`config.mk`:
```
export PLATFORM = ihp-sg13g2
export DESIGN_NAME = serial_magnitude_comparator
export DESIGN_NICKNAME = d
export VERILOG_FILES = /design/src/rtl/serial_magnitude_comparator.sv
export SDC_FILE = /design/constraint.sdc
export NUM_CORES = 1
export LEC_CHECK = 0
export BUFFER_PORTS_ARGS = -buffer_cell sg13g2_buf_4
export CAP_MARGIN = 20
export CORE_AREA = 20 20 83 86
export CTS_CLUSTER_DIAMETER = 60
export DETAILED_ROUTE_END_ITERATION = 8
export DIE_AREA = 0 0 103 106
export HOLD_SLACK_MARGIN = 0.08
export PLACE_DENSITY = 0.55
export RECOVER_POWER = 100
export REMOVE_ABC_BUFFERS = 1
export SLEW_MARGIN = 20
export SYNTH_ARGS = -nofsm -noshare
export SYNTH_HDL_FRONTEND = slang
export SYNTH_SLANG_ARGS = --single-unit
```
`constraint.sdc`:
```
create_clock -name clk -period 2.2 [get_ports clk]
set_input_delay 0.44 -clock clk [delete_from_list [all_inputs] [get_ports clk]]
set_output_delay 0.44 -clock clk [all_outputs]
set_load 0.02 [all_outputs]
```
`src/rtl/serial_magnitude_comparator.sv`:
```
// Bit-serial MSB-first unsigned magnitude comparator. One bit pair is accepted per
// valid cycle; a one-cycle done pulse presents registered gt/lt/eq after the Nth pair.
module serial_magnitude_comparator #(
    parameter int N = 8
) (
    input  logic clk,
    input  logic rst,
    input  logic start,
    input  logic bit_valid,
    input  logic a_bit,
    input  logic b_bit,
    output logic busy,
    output logic done,
    output logic gt,
    output logic lt,
    output logic eq
);

    localparam int CW = (N > 1) ? $clog2(N) : 1;
    localparam logic [CW-1:0] LAST_IDX = CW'(N - 1);

    typedef enum logic {
        IDLE    = 1'b0,
        COMPARE = 1'b1
    } state_t;

    state_t         state_q, state_d;
    logic [CW-1:0]  cnt_q, cnt_d;
    logic           dec_q, dec_d;
    logic           igt_q, igt_d;
    logic           ilt_q, ilt_d;
    logic           busy_q, busy_d;
    logic           done_q, done_d;
    logic           gt_q, gt_d;
    logic           lt_q, lt_d;
    logic           eq_q, eq_d;

    // Decision flags including the pair presented this cycle (first difference wins).
    logic           dec_n_s, igt_n_s, ilt_n_s;

    // Fold the current bit pair into the running decision.
    always_comb begin
        dec_n_s = dec_q;
        igt_n_s = igt_q;
        ilt_n_s = ilt_q;
        if (!dec_q && (a_bit != b_bit)) begin
            dec_n_s = 1'b1;
            igt_n_s = a_bit;
            ilt_n_s = ~a_bit;
        end else begin
            dec_n_s = dec_q;
        end
    end

    // Next-state and output-register computation.
    always_comb begin
        state_d = state_q;
        cnt_d   = cnt_q;
        dec_d   = dec_q;
        igt_d   = igt_q;
        ilt_d   = ilt_q;
        busy_d  = busy_q;
        done_d  = 1'b0;
        gt_d    = gt_q;
        lt_d    = lt_q;
        eq_d    = eq_q;

        case (state_q)
            IDLE: begin
                if (start) begin
                    state_d = COMPARE;
                    cnt_d   = '0;
                    dec_d   = 1'b0;
                    igt_d   = 1'b0;
                    ilt_d   = 1'b0;
                    busy_d  = 1'b1;
                    gt_d    = 1'b0;
                    lt_d    = 1'b0;
                    eq_d    = 1'b0;
                end else begin
                    state_d = IDLE;
                end
            end
            COMPARE: begin
                if (start) begin
                    // Restart: the aborted operation never produces a done.
                    cnt_d  = '0;
                    dec_d  = 1'b0;
                    igt_d  = 1'b0;
                    ilt_d  = 1'b0;
                    busy_d = 1'b1;
                end else if (bit_valid) begin
                    dec_d = dec_n_s;
                    igt_d = igt_n_s;
                    ilt_d = ilt_n_s;
                    if (cnt_q == LAST_IDX) begin
                        state_d = IDLE;
                        busy_d  = 1'b0;
                        done_d  = 1'b1;
                        gt_d    = igt_n_s;
                        lt_d    = ilt_n_s;
                        eq_d    = ~dec_n_s;
                    end else begin
                        cnt_d = cnt_q + CW'(1);
                    end
                end else begin
                    state_d = COMPARE;
                end
            end
            default: begin
                state_d = IDLE;
                busy_d  = 1'b0;
            end
        endcase
    end

    // State and output registers with asynchronous reset.
    always_ff @(posedge clk or posedge rst) begin
        if (rst) begin
            state_q <= IDLE;
            cnt_q   <= '0;
            dec_q   <= 1'b0;
            igt_q   <= 1'b0;
            ilt_q   <= 1'b0;
            busy_q  <= 1'b0;
            done_q  <= 1'b0;
            gt_q    <= 1'b0;
            lt_q    <= 1'b0;
            eq_q    <= 1'b0;
        end else begin
            state_q <= state_d;
            cnt_q   <= cnt_d;
            dec_q   <= dec_d;
            igt_q   <= igt_d;
            ilt_q   <= ilt_d;
            busy_q  <= busy_d;
            done_q  <= done_d;
            gt_q    <= gt_d;
            lt_q    <= lt_d;
            eq_q    <= eq_d;
        end
    end

    assign busy = busy_q;
    assign done = done_q;
    assign gt   = gt_q;
    assign lt   = lt_q;
    assign eq   = eq_q;

endmodule

```
After elaboration in Yosys (flattened, before gate mapping)

Cells that the tools add are included.

Add/sub/neg operators: 1
Equality and inequality tests: 9
Muxes and demuxes: 44
Bitwise logic cells: 3
Reductions and logical operators: 6

Operators with widths:

| operator                                                                | number |
|---|---|
| 1-bit two-way mux                                                       | 31 |
| 1-bit one-hot mux with 2 select lines                                   | 8 |
| 3-bit two-way mux                                                       | 4 |
| 2-bit inequality test, second input constant                            | 3 |
| 3-bit inequality test, second input constant                            | 2 |
| 3-bit one-hot mux with 2 select lines                                   | 1 |
| 3-bit AND reduction                                                     | 2 |
| 4-bit AND reduction                                                     | 1 |
| 3-bit by 1-bit adder with 3-bit output, second input constant           | 1 |
| 3-bit == test, second input constant                                    | 1 |
| 3-bit by 2-bit inequality test with 1-bit output, second input constant | 1 |
| 1-bit inverter                                                          | 3 |
| 2-bit by 1-bit inequality test with 1-bit output, second input constant | 1 |
| 2-bit AND reduction                                                     | 1 |
| 1-bit logical AND                                                       | 1 |
| 1-bit logical NOT                                                       | 1 |
| 1-bit inequality test                                                   | 1 |

Register bits after elaboration: 12
Input bits: 6
Output and inout bits: 5
Word-level logic and storage cells: 73

Depth between registers and ports, before layout

Gate-level depths: netlist (run 1).

Depth in word-level cells: 8
Mapped depth: 4
Gate-level depth less buffers: 4

Worst setup path before layout (run 1)

Ideal clock, no wire load.

Kind: input to register
From: input bit_valid
To: register gt_q, in the netlist gt
Library setup time: 0.122 ns
Arrival time: 0.933 ns
Required time: 2.078 ns
Setup slack: 1.145 ns
Stages: 3
Buffers on the path: 0
Cells stage by stage: nand4_1 nor3_2 mux2_1

Word-level cells in the longest chain between the ends: 2

RTL lines:

| what                            | RTL line | RTL |
|---|---|---|
| from (decl)                     | 9        | `input logic bit_valid,` |
| 2-bit inequality test (no line) | --       |  |
| 4-bit AND reduction (no line)   | --       |  |
| to (signal assigned)            | 138      | `gt_q <= gt_d;` |
| to (decl)                       | 34       | `logic gt_q, gt_d;` |

No other way between the ends.
A chain may end at the register's enable or synchronous reset.

Worst setup path after layout (run 1)

Ends and elaborated chain as after synthesis.

==> metrics.md, run 1 <==
| Metric | Value |
|---|---|
| Synth cell types | 21 |
| Delay-heaviest family, CP | simple AND/OR/NAND/NOR gates |
| CTS tree | done |
| Final Max Slew Viols | 0 |
| Fin worst setup slack | 0.924 ns |
| Highest Clock Rate | 783 MHz |
| Worst-path maximum fanout | 6 |
| DRC | 0 |
| Class of the worst hold path | register to register |
| Root Driver | buf_2 |
| Buf/Inv on CP | 1 |
| Port Buf Inserts | 10 |
| Routed WL per cell | 22.9 um |
| Reported max-cap violation count | 0 |
| Net Sw Frac | about 15% |
| P_sw | between 60 and 70 uW |
| DP Wirelength | roughly 1.4 mm |
| Crit path kind | input pin to register |
| GP Congestion | 0.471 |
| Die Y | 106 um |
| Number of antenna diodes | 0 |
| Worst path slowest cell | nor3_1 |
| Syn avg cell area | ~17 um^2 |
| Most frequent cells in the layout | dfrbpq_1 (12), o21ai_1 (7), buf_1 (7) |
| Multi-input gate area in the final layout | approximately 390 um^2 |
| CP Data Required Time | 2.25 ns |
| Rel. slew slack | between 80 and 90% |
| Hold Fails Final Rpt | 0 |
| Fin util | about 31% |
| Sequential fraction of the synthesis area | 56.8% |
| Vias per cell | 5.62 |
| Post-cts resize count | 0 |
| Routed Antenna Nets | 0 |
| Worst-margin pin slew | 0.334 ns |
| Fill cells | between 200 and 300 |
| Setup TNS | 0 ns |
| Final setup violation count | 0 |
| Nets | 84 |
| Worst setup SP type | input pin |
| Cell internal pwr | between 300 and 400 uW |
| GRT Residual Overflow | 0 |
| Largest net degree at the start of global routing | 9 |
| Reg2reg start | cnt_q[0] |
| Layout cell share with drive strength beyond 1 | 9.21% |
| Initial Utilization | between 20% and 30% |
| CP endpoint kind | register |
| Clock transition at the registers of the reported paths | ~0.060 ns |
| Total Wirelength | around 1.7 mm |
| GRT Util Overall | 2.52% |
| Tap Cells | 0 |
| Cells along the critical path | dlygate4sd2_1, nand4_1, nor3_1, mux2_1 |
| Syn-to-layout area delta | 13.0% |
| Leak pwr | 0.166 uW |
| Power consumption | ~400 uW |
| Clk network pwr share | 16.9% |
| Peak supply drop | 1.12 mV |
| Comb pwr share | 7.4% |
| Mapped Cells | 62 |
| Max-fanout violation count | 0 |
| Initial DRC count | 19 |
| Flop pwr share | between 70% and 80% |
| Placement Setup Slack | about 1.0 ns |
| Most common cell after layout, fill and taps aside | dfrbpq_1 |
| Die width | 103 um |
| CTS Buf Count | 3 |
| Mapped cell area | 1030 um^2 |
| Largest buffer count on any clock path | 2 |
| Antenna violations before repair | 0 |
| Hold-fix buffers at CTS | 0 |
| Die area | approximately 11000 um^2 |
| # H-tree levels | 1 |
| First-pass GRT wire length | 2.82 mm |
| Via count | approximately 430 |
| Power Density | 340 nW/um^2 |
| Critical path's largest stage delay | 0.31 ns |
| Status | finished clean |
| Final period util | 58.0% |
| I/O pin count | 11 |
| Start point of the worst min-delay path | busy |
| Setup crit start | bit_valid |
| Num rows | 16 |
| Sequential cell area | between 500 and 600 um^2 |
| Drt pass-1 iters | 4 |
| Synth Register Bits | 12 |
| Clock latency on the worst-skew pair | 0.16 ns |
| Max reg flops | 3 |
| Clk_skew | 0.00732 ns |
| Largest Register | cnt_q |
| RSZ-0062 raised after global routing | false |
| Yosys warns | 1 |
| Post-CTS setup buffer count | 0 |
| CP arrival | 1.32 ns |
| Vias in the first global route | approximately 450 |
| Final worst path period need | 1.28 ns |
| Core area | 3770 um^2 |
| CTS sink cnt | 12 |
| R2R Setup Slk | 1.15 ns |
area by class of cell:
cell class | count | area share (%)
Multi-Input combinational cell | 42 | 33.4
Inverter | 7 | 3.42
Timing Repair Buffer | 12 | 10.6
Clock buffer | 3 | 2.33
Sequential cell | 12 | 50.3
path summary, 6_finish.rpt:
kind	to	cells past startpoint
max in group asynchronous	done	3
hold reg to reg	busy	2
min in group asynchronous	ilt_q	2
setup / recovery	gt	4
hold / removal	busy	2
setup reg to reg	gt	3
cells by family after synthesis:
family	Yosys count	share of synthesized area, %
compound gates	15	13.7
buf+inv	8	4.74
simple gates	25	21.6
flops	12	56.8
xor+xnor	1	1.40
mux	1	1.75
power groups by stage:
stage | Clock, uW | Combinational, uW | Sequential, uW
after floorplan | 0 | 16.9 | 305
after global placement | 0 | 28.8 | 305
after detailed placement | 0 | 29.8 | 306
after CTS | 69.4 | 30.1 | 300
after global routing | 77.6 | 33.6 | 301
final | 67.1 | 29.2 | 301
worst register-to-register path: stages (launching register included):
cell and delay, ns:
dfrbpq_1 0.24, nand4_1 0.16, nor3_1 0.31, mux2_1 0.23
through the flow:
step	instance area (um^2)	instances	hold WS, ns
after CTS	1210	76	0.316
after global placement	1180	73	0.297
after detailed placement	1180	73	0.297
final	1170	76	0.308
after global routing	1170	76	0.331
after floorplan	1030	61	0.275
Yosys cell counts:
| library cell | count | area [um^2] |
|---|---|---|
| a21o_1 | 1 | 12.7 |
| o21ai_1 | 7 | 63.5 |
| buf_2 | 1 | 9.07 |
| mux2_1 | 1 | 18.1 |
| nand3b_1 | 2 | 25.4 |
| nor3_1 | 3 | 27.2 |
| xor2_1 | 1 | 14.5 |
| nor2_1 | 5 | 36.3 |
| nand4_1 | 1 | 10.9 |
| nor2b_1 | 1 | 9.07 |
| and2_1 | 2 | 18.1 |
| a22oi_1 | 1 | 10.8 |
| or2_1 | 2 | 18.1 |
| a21oi_1 | 6 | 54.4 |
| dfrbpq_1 | 12 | 588 |
| nand3_1 | 1 | 9.07 |
| inv_2 | 1 | 7.26 |
| nor3_2 | 1 | 16.3 |
| nand2b_1 | 1 | 9.07 |
| inv_1 | 6 | 32.7 |
| nand2_1 | 6 | 43.5 |
metal layers:
metal   global-route usage [%]  wire [um]  vias up
Metal4                       0         12        0
Metal3                    4.11        769        5
Metal2                    6.30        959      177
Metal5                       0          0        -
Metal1                       -          -      245
(Power assumes the default switching activity.)
==> inputs of run 2 (changes only) <==
PLACE_DENSITY = 0.57   (was 0.55)
clock period = 1.1 ns   (was 2.2 ns; I/O delays follow)
==> run 2 against run 1 <==
  * Total power up 99%
  * Highest routed layer unchanged
  * Clock power up 100%
  * Sequential cell count did not move
  * Critical endpoint unchanged
  * Critical path type is now register to register
==> metrics.md, run 2 (synthesized netlist as in run 1, its figures left out) <==
| Metric | Value |
|---|---|
| Status | finished clean |
| Clk_skew | roughly 0.0051 ns |
| Highest Clock Rate | 1090 MHz |
| Die area | ~11000 um^2 |
| Number of antenna diodes | 0 |
| Power Density | 674 nW/um^2 |
| Comb pwr share | 7.2% |
| DP Wirelength | 1.29 mm |
| DRC | 0 |
| Largest Register | cnt_q |
| Initial DRC count | 21 |
| Crit path kind | register to register |
| Start point of the worst min-delay path | start |
| Power consumption | around 800 uW |
| Hold Path End | done |
| Worst setup SP type | register |
| Via count | approximately 450 |
| Hold-fix buffers at CTS | 0 |
| Hold Fails Final Rpt | 0 |
| Worst-path maximum fanout | 6 |
| Post-CTS setup buffer count | 0 |
| Flop pwr share | 76.0% |
| Net Sw Frac | 15.0% |
| Setup crit start | cnt_q[0] |
| Vias per cell | 5.91 |
| Reg-to-Reg End | gt |
| Clk network pwr share | 16.9% |
| Antenna violations before repair | 0 |
| Final worst path period need | 0.913 ns |
| RSZ-0062 raised after global routing | false |
| I/O pin count | 11 |
| Max reg flops | 3 |
| Max-fanout violation count | 0 |
| Port Buf Inserts | 10 |
| Clock latency on the worst-skew pair | 0.16 ns |
| Die width | 103 um |
| # H-tree levels | 1 |
| CTS tree | done |
| Root Driver | buf_2 |
| Setup TNS | 0 ns |
| Syn-to-layout area delta | 13.5% |
| Peak supply drop | ~3.5 mV |
| Total Wirelength | 1.64 mm |
| Final setup violation count | 0 |
| Core area | 3770 um^2 |
| Most common cell after layout, fill and taps aside | dfrbpq_1 |
| Class of the worst hold path | input pin to register |
| Most frequent cells in the layout | dfrbpq_1 (12), inv_1 (7), o21ai_1 (7), buf_1 (7) |
| Initial Utilization | 27.4% |
| Worst-margin pin slew | 0.220 ns |
| Reg2reg path depth | 3 |
| Tap Cells | 0 |
| Post-route insts no fill | 76 |
| CP arrival | 0.96 ns |
| Routed Antenna Nets | 0 |
| Finished Cell Area | 1170 um^2 |
| P_sw | 119 uW |
| GP Congestion | 0.469 |
| CTS sink cnt | 12 |
| Layout cell share with drive strength beyond 1 | 10.5% |
| GRT Residual Overflow | 0 |
| Clock transition at the registers of the reported paths | roughly 0.060 ns |
| Reg2reg start | cnt_q[0] |
| Placed Cells | 73 |
| Leak pwr | 0.165 uW |
| Routed WL per cell | between 20 and 25 um |
| First-pass GRT wire length | between 2 and 3 mm |
| Largest net degree at the start of global routing | 9 |
| Cell internal pwr | about 670 uW |
| CP endpoint kind | register |
| Vias in the first global route | 458 |
| Drt pass-1 iters | 4 |
| Fill cells | 265 |
| Rel. slew slack | approximately 90% |
| Final Max Slew Viols | 0 |
| R2R Setup Slk | 0.19 ns |
| Nets | 84 |
| Placed Area | 1190 um^2 |
| Num rows | 16 |
| GRT Util Overall | 2.30% |
| Reported max-cap violation count | 0 |
| Largest buffer count on any clock path | 2 |
| Hold Path Stages | 2 |
| Final period util | 83.0% |
| CTS Buf Count | 3 |
| Post-cts resize count | 0 |
| CP Data Required Time | 1.15 ns |
| Die Y | 106 um |
## run 2: changes by cell type in the layout (fill, tap and decap cells not counted)
| cell | before | now |
|---|---|---|
| inv_1 | 6 | 7 |
| inv_2 | 1 | 0 |
| dlygate4sd2_1 | 2 | 1 |
| nor3_1 | 4 | 3 |
| nor3_2 | 0 | 1 |
| buf_4 | 3 | 4 |
## run 2: critical path: stages, from the launching register on
cell and delay (ns):
dfrbpq_1 0.24, nand4_1 0.18, nor3_2 0.19, mux2_1 0.20
## run 2: metrics by stage
step	hold slack [ns]	setup WS [ns]	utilization (%)
finish	0.229	0.187	31.1
global route	0.223	0.104	31.1
CTS	0.228	0.162	32.2
detailed placement	0.296	0.121	31.4
global placement	0.295	0.147	31.4
floorplan	0.273	0.265	-
## run 2: worst max path at each step
stage	to	depth (start not counted)
global route	eq	4
floorplan	gt	3
global placement	gt	4
detailed placement	gt	4
CTS	gt	3
finish	gt	3
## run 2: per-layer routing
metal,vias to the layer above,share of wire [%],track usage [%],routed length (um)
Metal5,-,0,0,0
Metal4,0,1.3,0,21
Metal3,10,46,3.82,748
Metal2,194,53,5.66,867
Metal1,245,-,-,-
## run 2: power by group through the flow
stage / Combinational [uW] / Clock (uW) / Sequential (uW)
3_5_place_dp: 58.7 / 0 / 611
6_report: 56.7 / 134 / 601
5_1_grt: 66.2 / 152 / 601
4_1_cts: 59.3 / 141 / 600
3_3_place_gp: 58.1 / 0 / 611
2_1_floorplan: 33.9 / 0 / 609
## run 2: final cells by class
type / instances / area (um^2) / area share, %
clock buffers: 3 / 27.2 / 2.32
inverters: 7 / 38.1 / 3.25
multi-input cells: 42 / 397 / 33.8
flip-flops and latches: 12 / 588 / 50.1
repair buffers: 12 / 123 / 10.5
==> inputs of run 3 (changes only) <==
PLACE_DENSITY = 0.55   (was 0.57)
clock period = 0.9 ns   (was 1.1 ns; I/O delays follow)
==> run 3 against run 2 <==
  * Sequential cell count unchanged
  * Design area up 3.7%
  * Hold slack worse by 0.093 ns
  * Critical path depth unchanged
  * Critical endpoint unchanged
  * Wire length up 7.1%
  * Via count up 2.0%
  * Global-route usage up 0.16 points
  * Setup slack worse by 0.10 ns
  * Count of clock-buffer cells in the layout unchanged
  * Register-to-register slack worse by 0.10 ns
  * Non-clock buffer count up 6
  * Clock power up 34%
  * Critical path type unchanged
==> metrics.md, run 3 (synthesized netlist as in run 1, its figures left out) <==
| Metric | Value |
|---|---|
| Status | finished clean |
| Drt pass-1 iters | 3 |
| # H-tree levels | 1 |
| Syn-to-layout area delta | 17.7% |
| Number of antenna diodes | 0 |
| Finished Cell Area | 1220 um^2 |
| Reg2reg start | cnt_q[2] |
| Reg-to-Reg End | gt |
| RSZ-0062 raised after global routing | false |
| Total Wirelength | 1.75 mm |
| CTS sink cnt | 12 |
| Crit path kind | register to register |
| Final setup violation count | 0 |
| Root Driver | buf_2 |
| Start point of the worst min-delay path | start |
| Antenna violations before repair | 0 |
| Placed Area | 1230 um^2 |
| Fin util | roughly 32% |
| Num rows | 16 |
| Vias in the first global route | 503 |
| CP Data Required Time | 0.97 ns |
| Leak pwr | 0.160 uW |
| Worst setup SP type | register |
| Tap Cells | 0 |
| Worst-path maximum fanout | 5 |
| Highest Clock Rate | 1230 MHz |
| Reported max-cap violation count | 0 |
| Final worst path period need | between 0.8 and 0.9 ns |
| DP Wirelength | 1.41 mm |
| Die Y | 106 um |
| Initial Utilization | 27.4% |
| Wire length on Metal4 | 6 um |
| Post-CTS setup buffer count | 0 |
| Die width | just over 100 um |
| Metal2 wire length | 975 um |
| First-pass GRT wire length | 2.94 mm |
| I/O pin count | 11 |
| Fin worst setup slack | 0.0869 ns |
| Power consumption | 987 uW |
| Initial DRC count | 28 |
| Max reg flops | 3 |
| R2R Setup Slk | 0.09 ns |
| CTS tree | done |
| Routed Antenna Nets | 0 |
| Final hold slack | ~0.14 ns |
| Die area | 10900 um^2 |
| CP endpoint kind | register |
| Metal3 WL | 770 um |
| Post-cts resize count | 0 |
| Final Max Slew Viols | 0 |
| GP Congestion | around 0.47 |
| Placement Setup Slack | -0.0169 ns |
| Vias per cell | 5.59 |
| CTS Buf Count | 3 |
| Port Buf Inserts | 10 |
| Max-fanout violation count | 0 |
| Reg2reg path depth | 3 |
| Clk_skew | 0.00847 ns |
| GRT Residual Overflow | 0 |
| Clock transition at the registers of the reported paths | 0.07 ns |
| Via count | between 400 and 500 |
| Routed WL per cell | between 20 and 25 um |
| Most frequent cells in the layout | buf_1 (13), dfrbpq_1 (12), inv_1 (7), o21ai_1 (7) |
| Hold Fails Final Rpt | 0 |
| Top sig layer | Metal4 |
| Hold-fix buffers at CTS | 0 |
| Power Density | 810 nW/um^2 |
| GRT Util Overall | 2.47% |
| Largest buffer count on any clock path | 2 |
| Core area | 3770 um^2 |
| Largest Register | cnt_q |
| Class of the worst hold path | input pin to register |
| Layout cell share with drive strength beyond 1 | 9.76% |
| Final period util | 90.3% |
| Peak supply drop | 2.25 mV |
| Critical Path End | gt |
| Largest net degree at the start of global routing | 8 |
| Most common cell after layout, fill and taps aside | buf_1 |
| Setup crit start | cnt_q[2] |
| Hold Path Stages | 2 |
| Rel. slew slack | approximately 93% |
| Clock latency on the worst-skew pair | between 0.15 and 0.2 ns |
| Nets | 90 |
| CP arrival | around 0.88 ns |
| Worst-margin pin slew | 0.175 ns |
| DRC | 0 |
-- run 3: cell count changes in the layout (fill, tap and decap cells not counted), sizes merged --
cell and delta:
buf +6
-- run 3: routing by layer --
layer	GRT usage, %	vias up
Metal5	0	-
Metal2	6.44	197
Metal1	-	257
Metal4	0	0
Metal3	3.82	4
-- run 3: how the worst min path moves through the flow --
stage	end	slack, ns
floorplan	cnt_q[2]	0.23
global placement	dec_q	0.30
detailed placement	lt	0.30
CTS	igt_q	0.13
global route	igt_q	0.13
finish	igt_q	0.14
-- run 3: area by class of cell --
type	count	area (um^2)
fill	270	2560
sequential	12	588
multi-input combinational	42	397
timing repair buffer	18	167
inverter	7	38.1
clock buffer	3	27.2
-- run 3: through the flow --
step                      cells  setup TNS (ns)
after floorplan              61               0
after global placement       79               0
after detailed placement     79         -0.0169
after CTS                    82               0
after global routing         82               0
final                        82               0
-- run 3: worst max-delay path, cell delays in order (launching register included) --
cell and delay (ns):
dfrbpq_1 0.20, nand4_1 0.16, nor3_2 0.17, mux2_1 0.20
-- run 3: power breakdown --
| group | internal (uW) | switching (uW) | total [uW] |
|---|---|---|---|
| registers | 722 | 7.16 | 730 |
| clock network | 67.0 | 112 | 179 |
| logic | 33.9 | 44.2 | 78.1 |
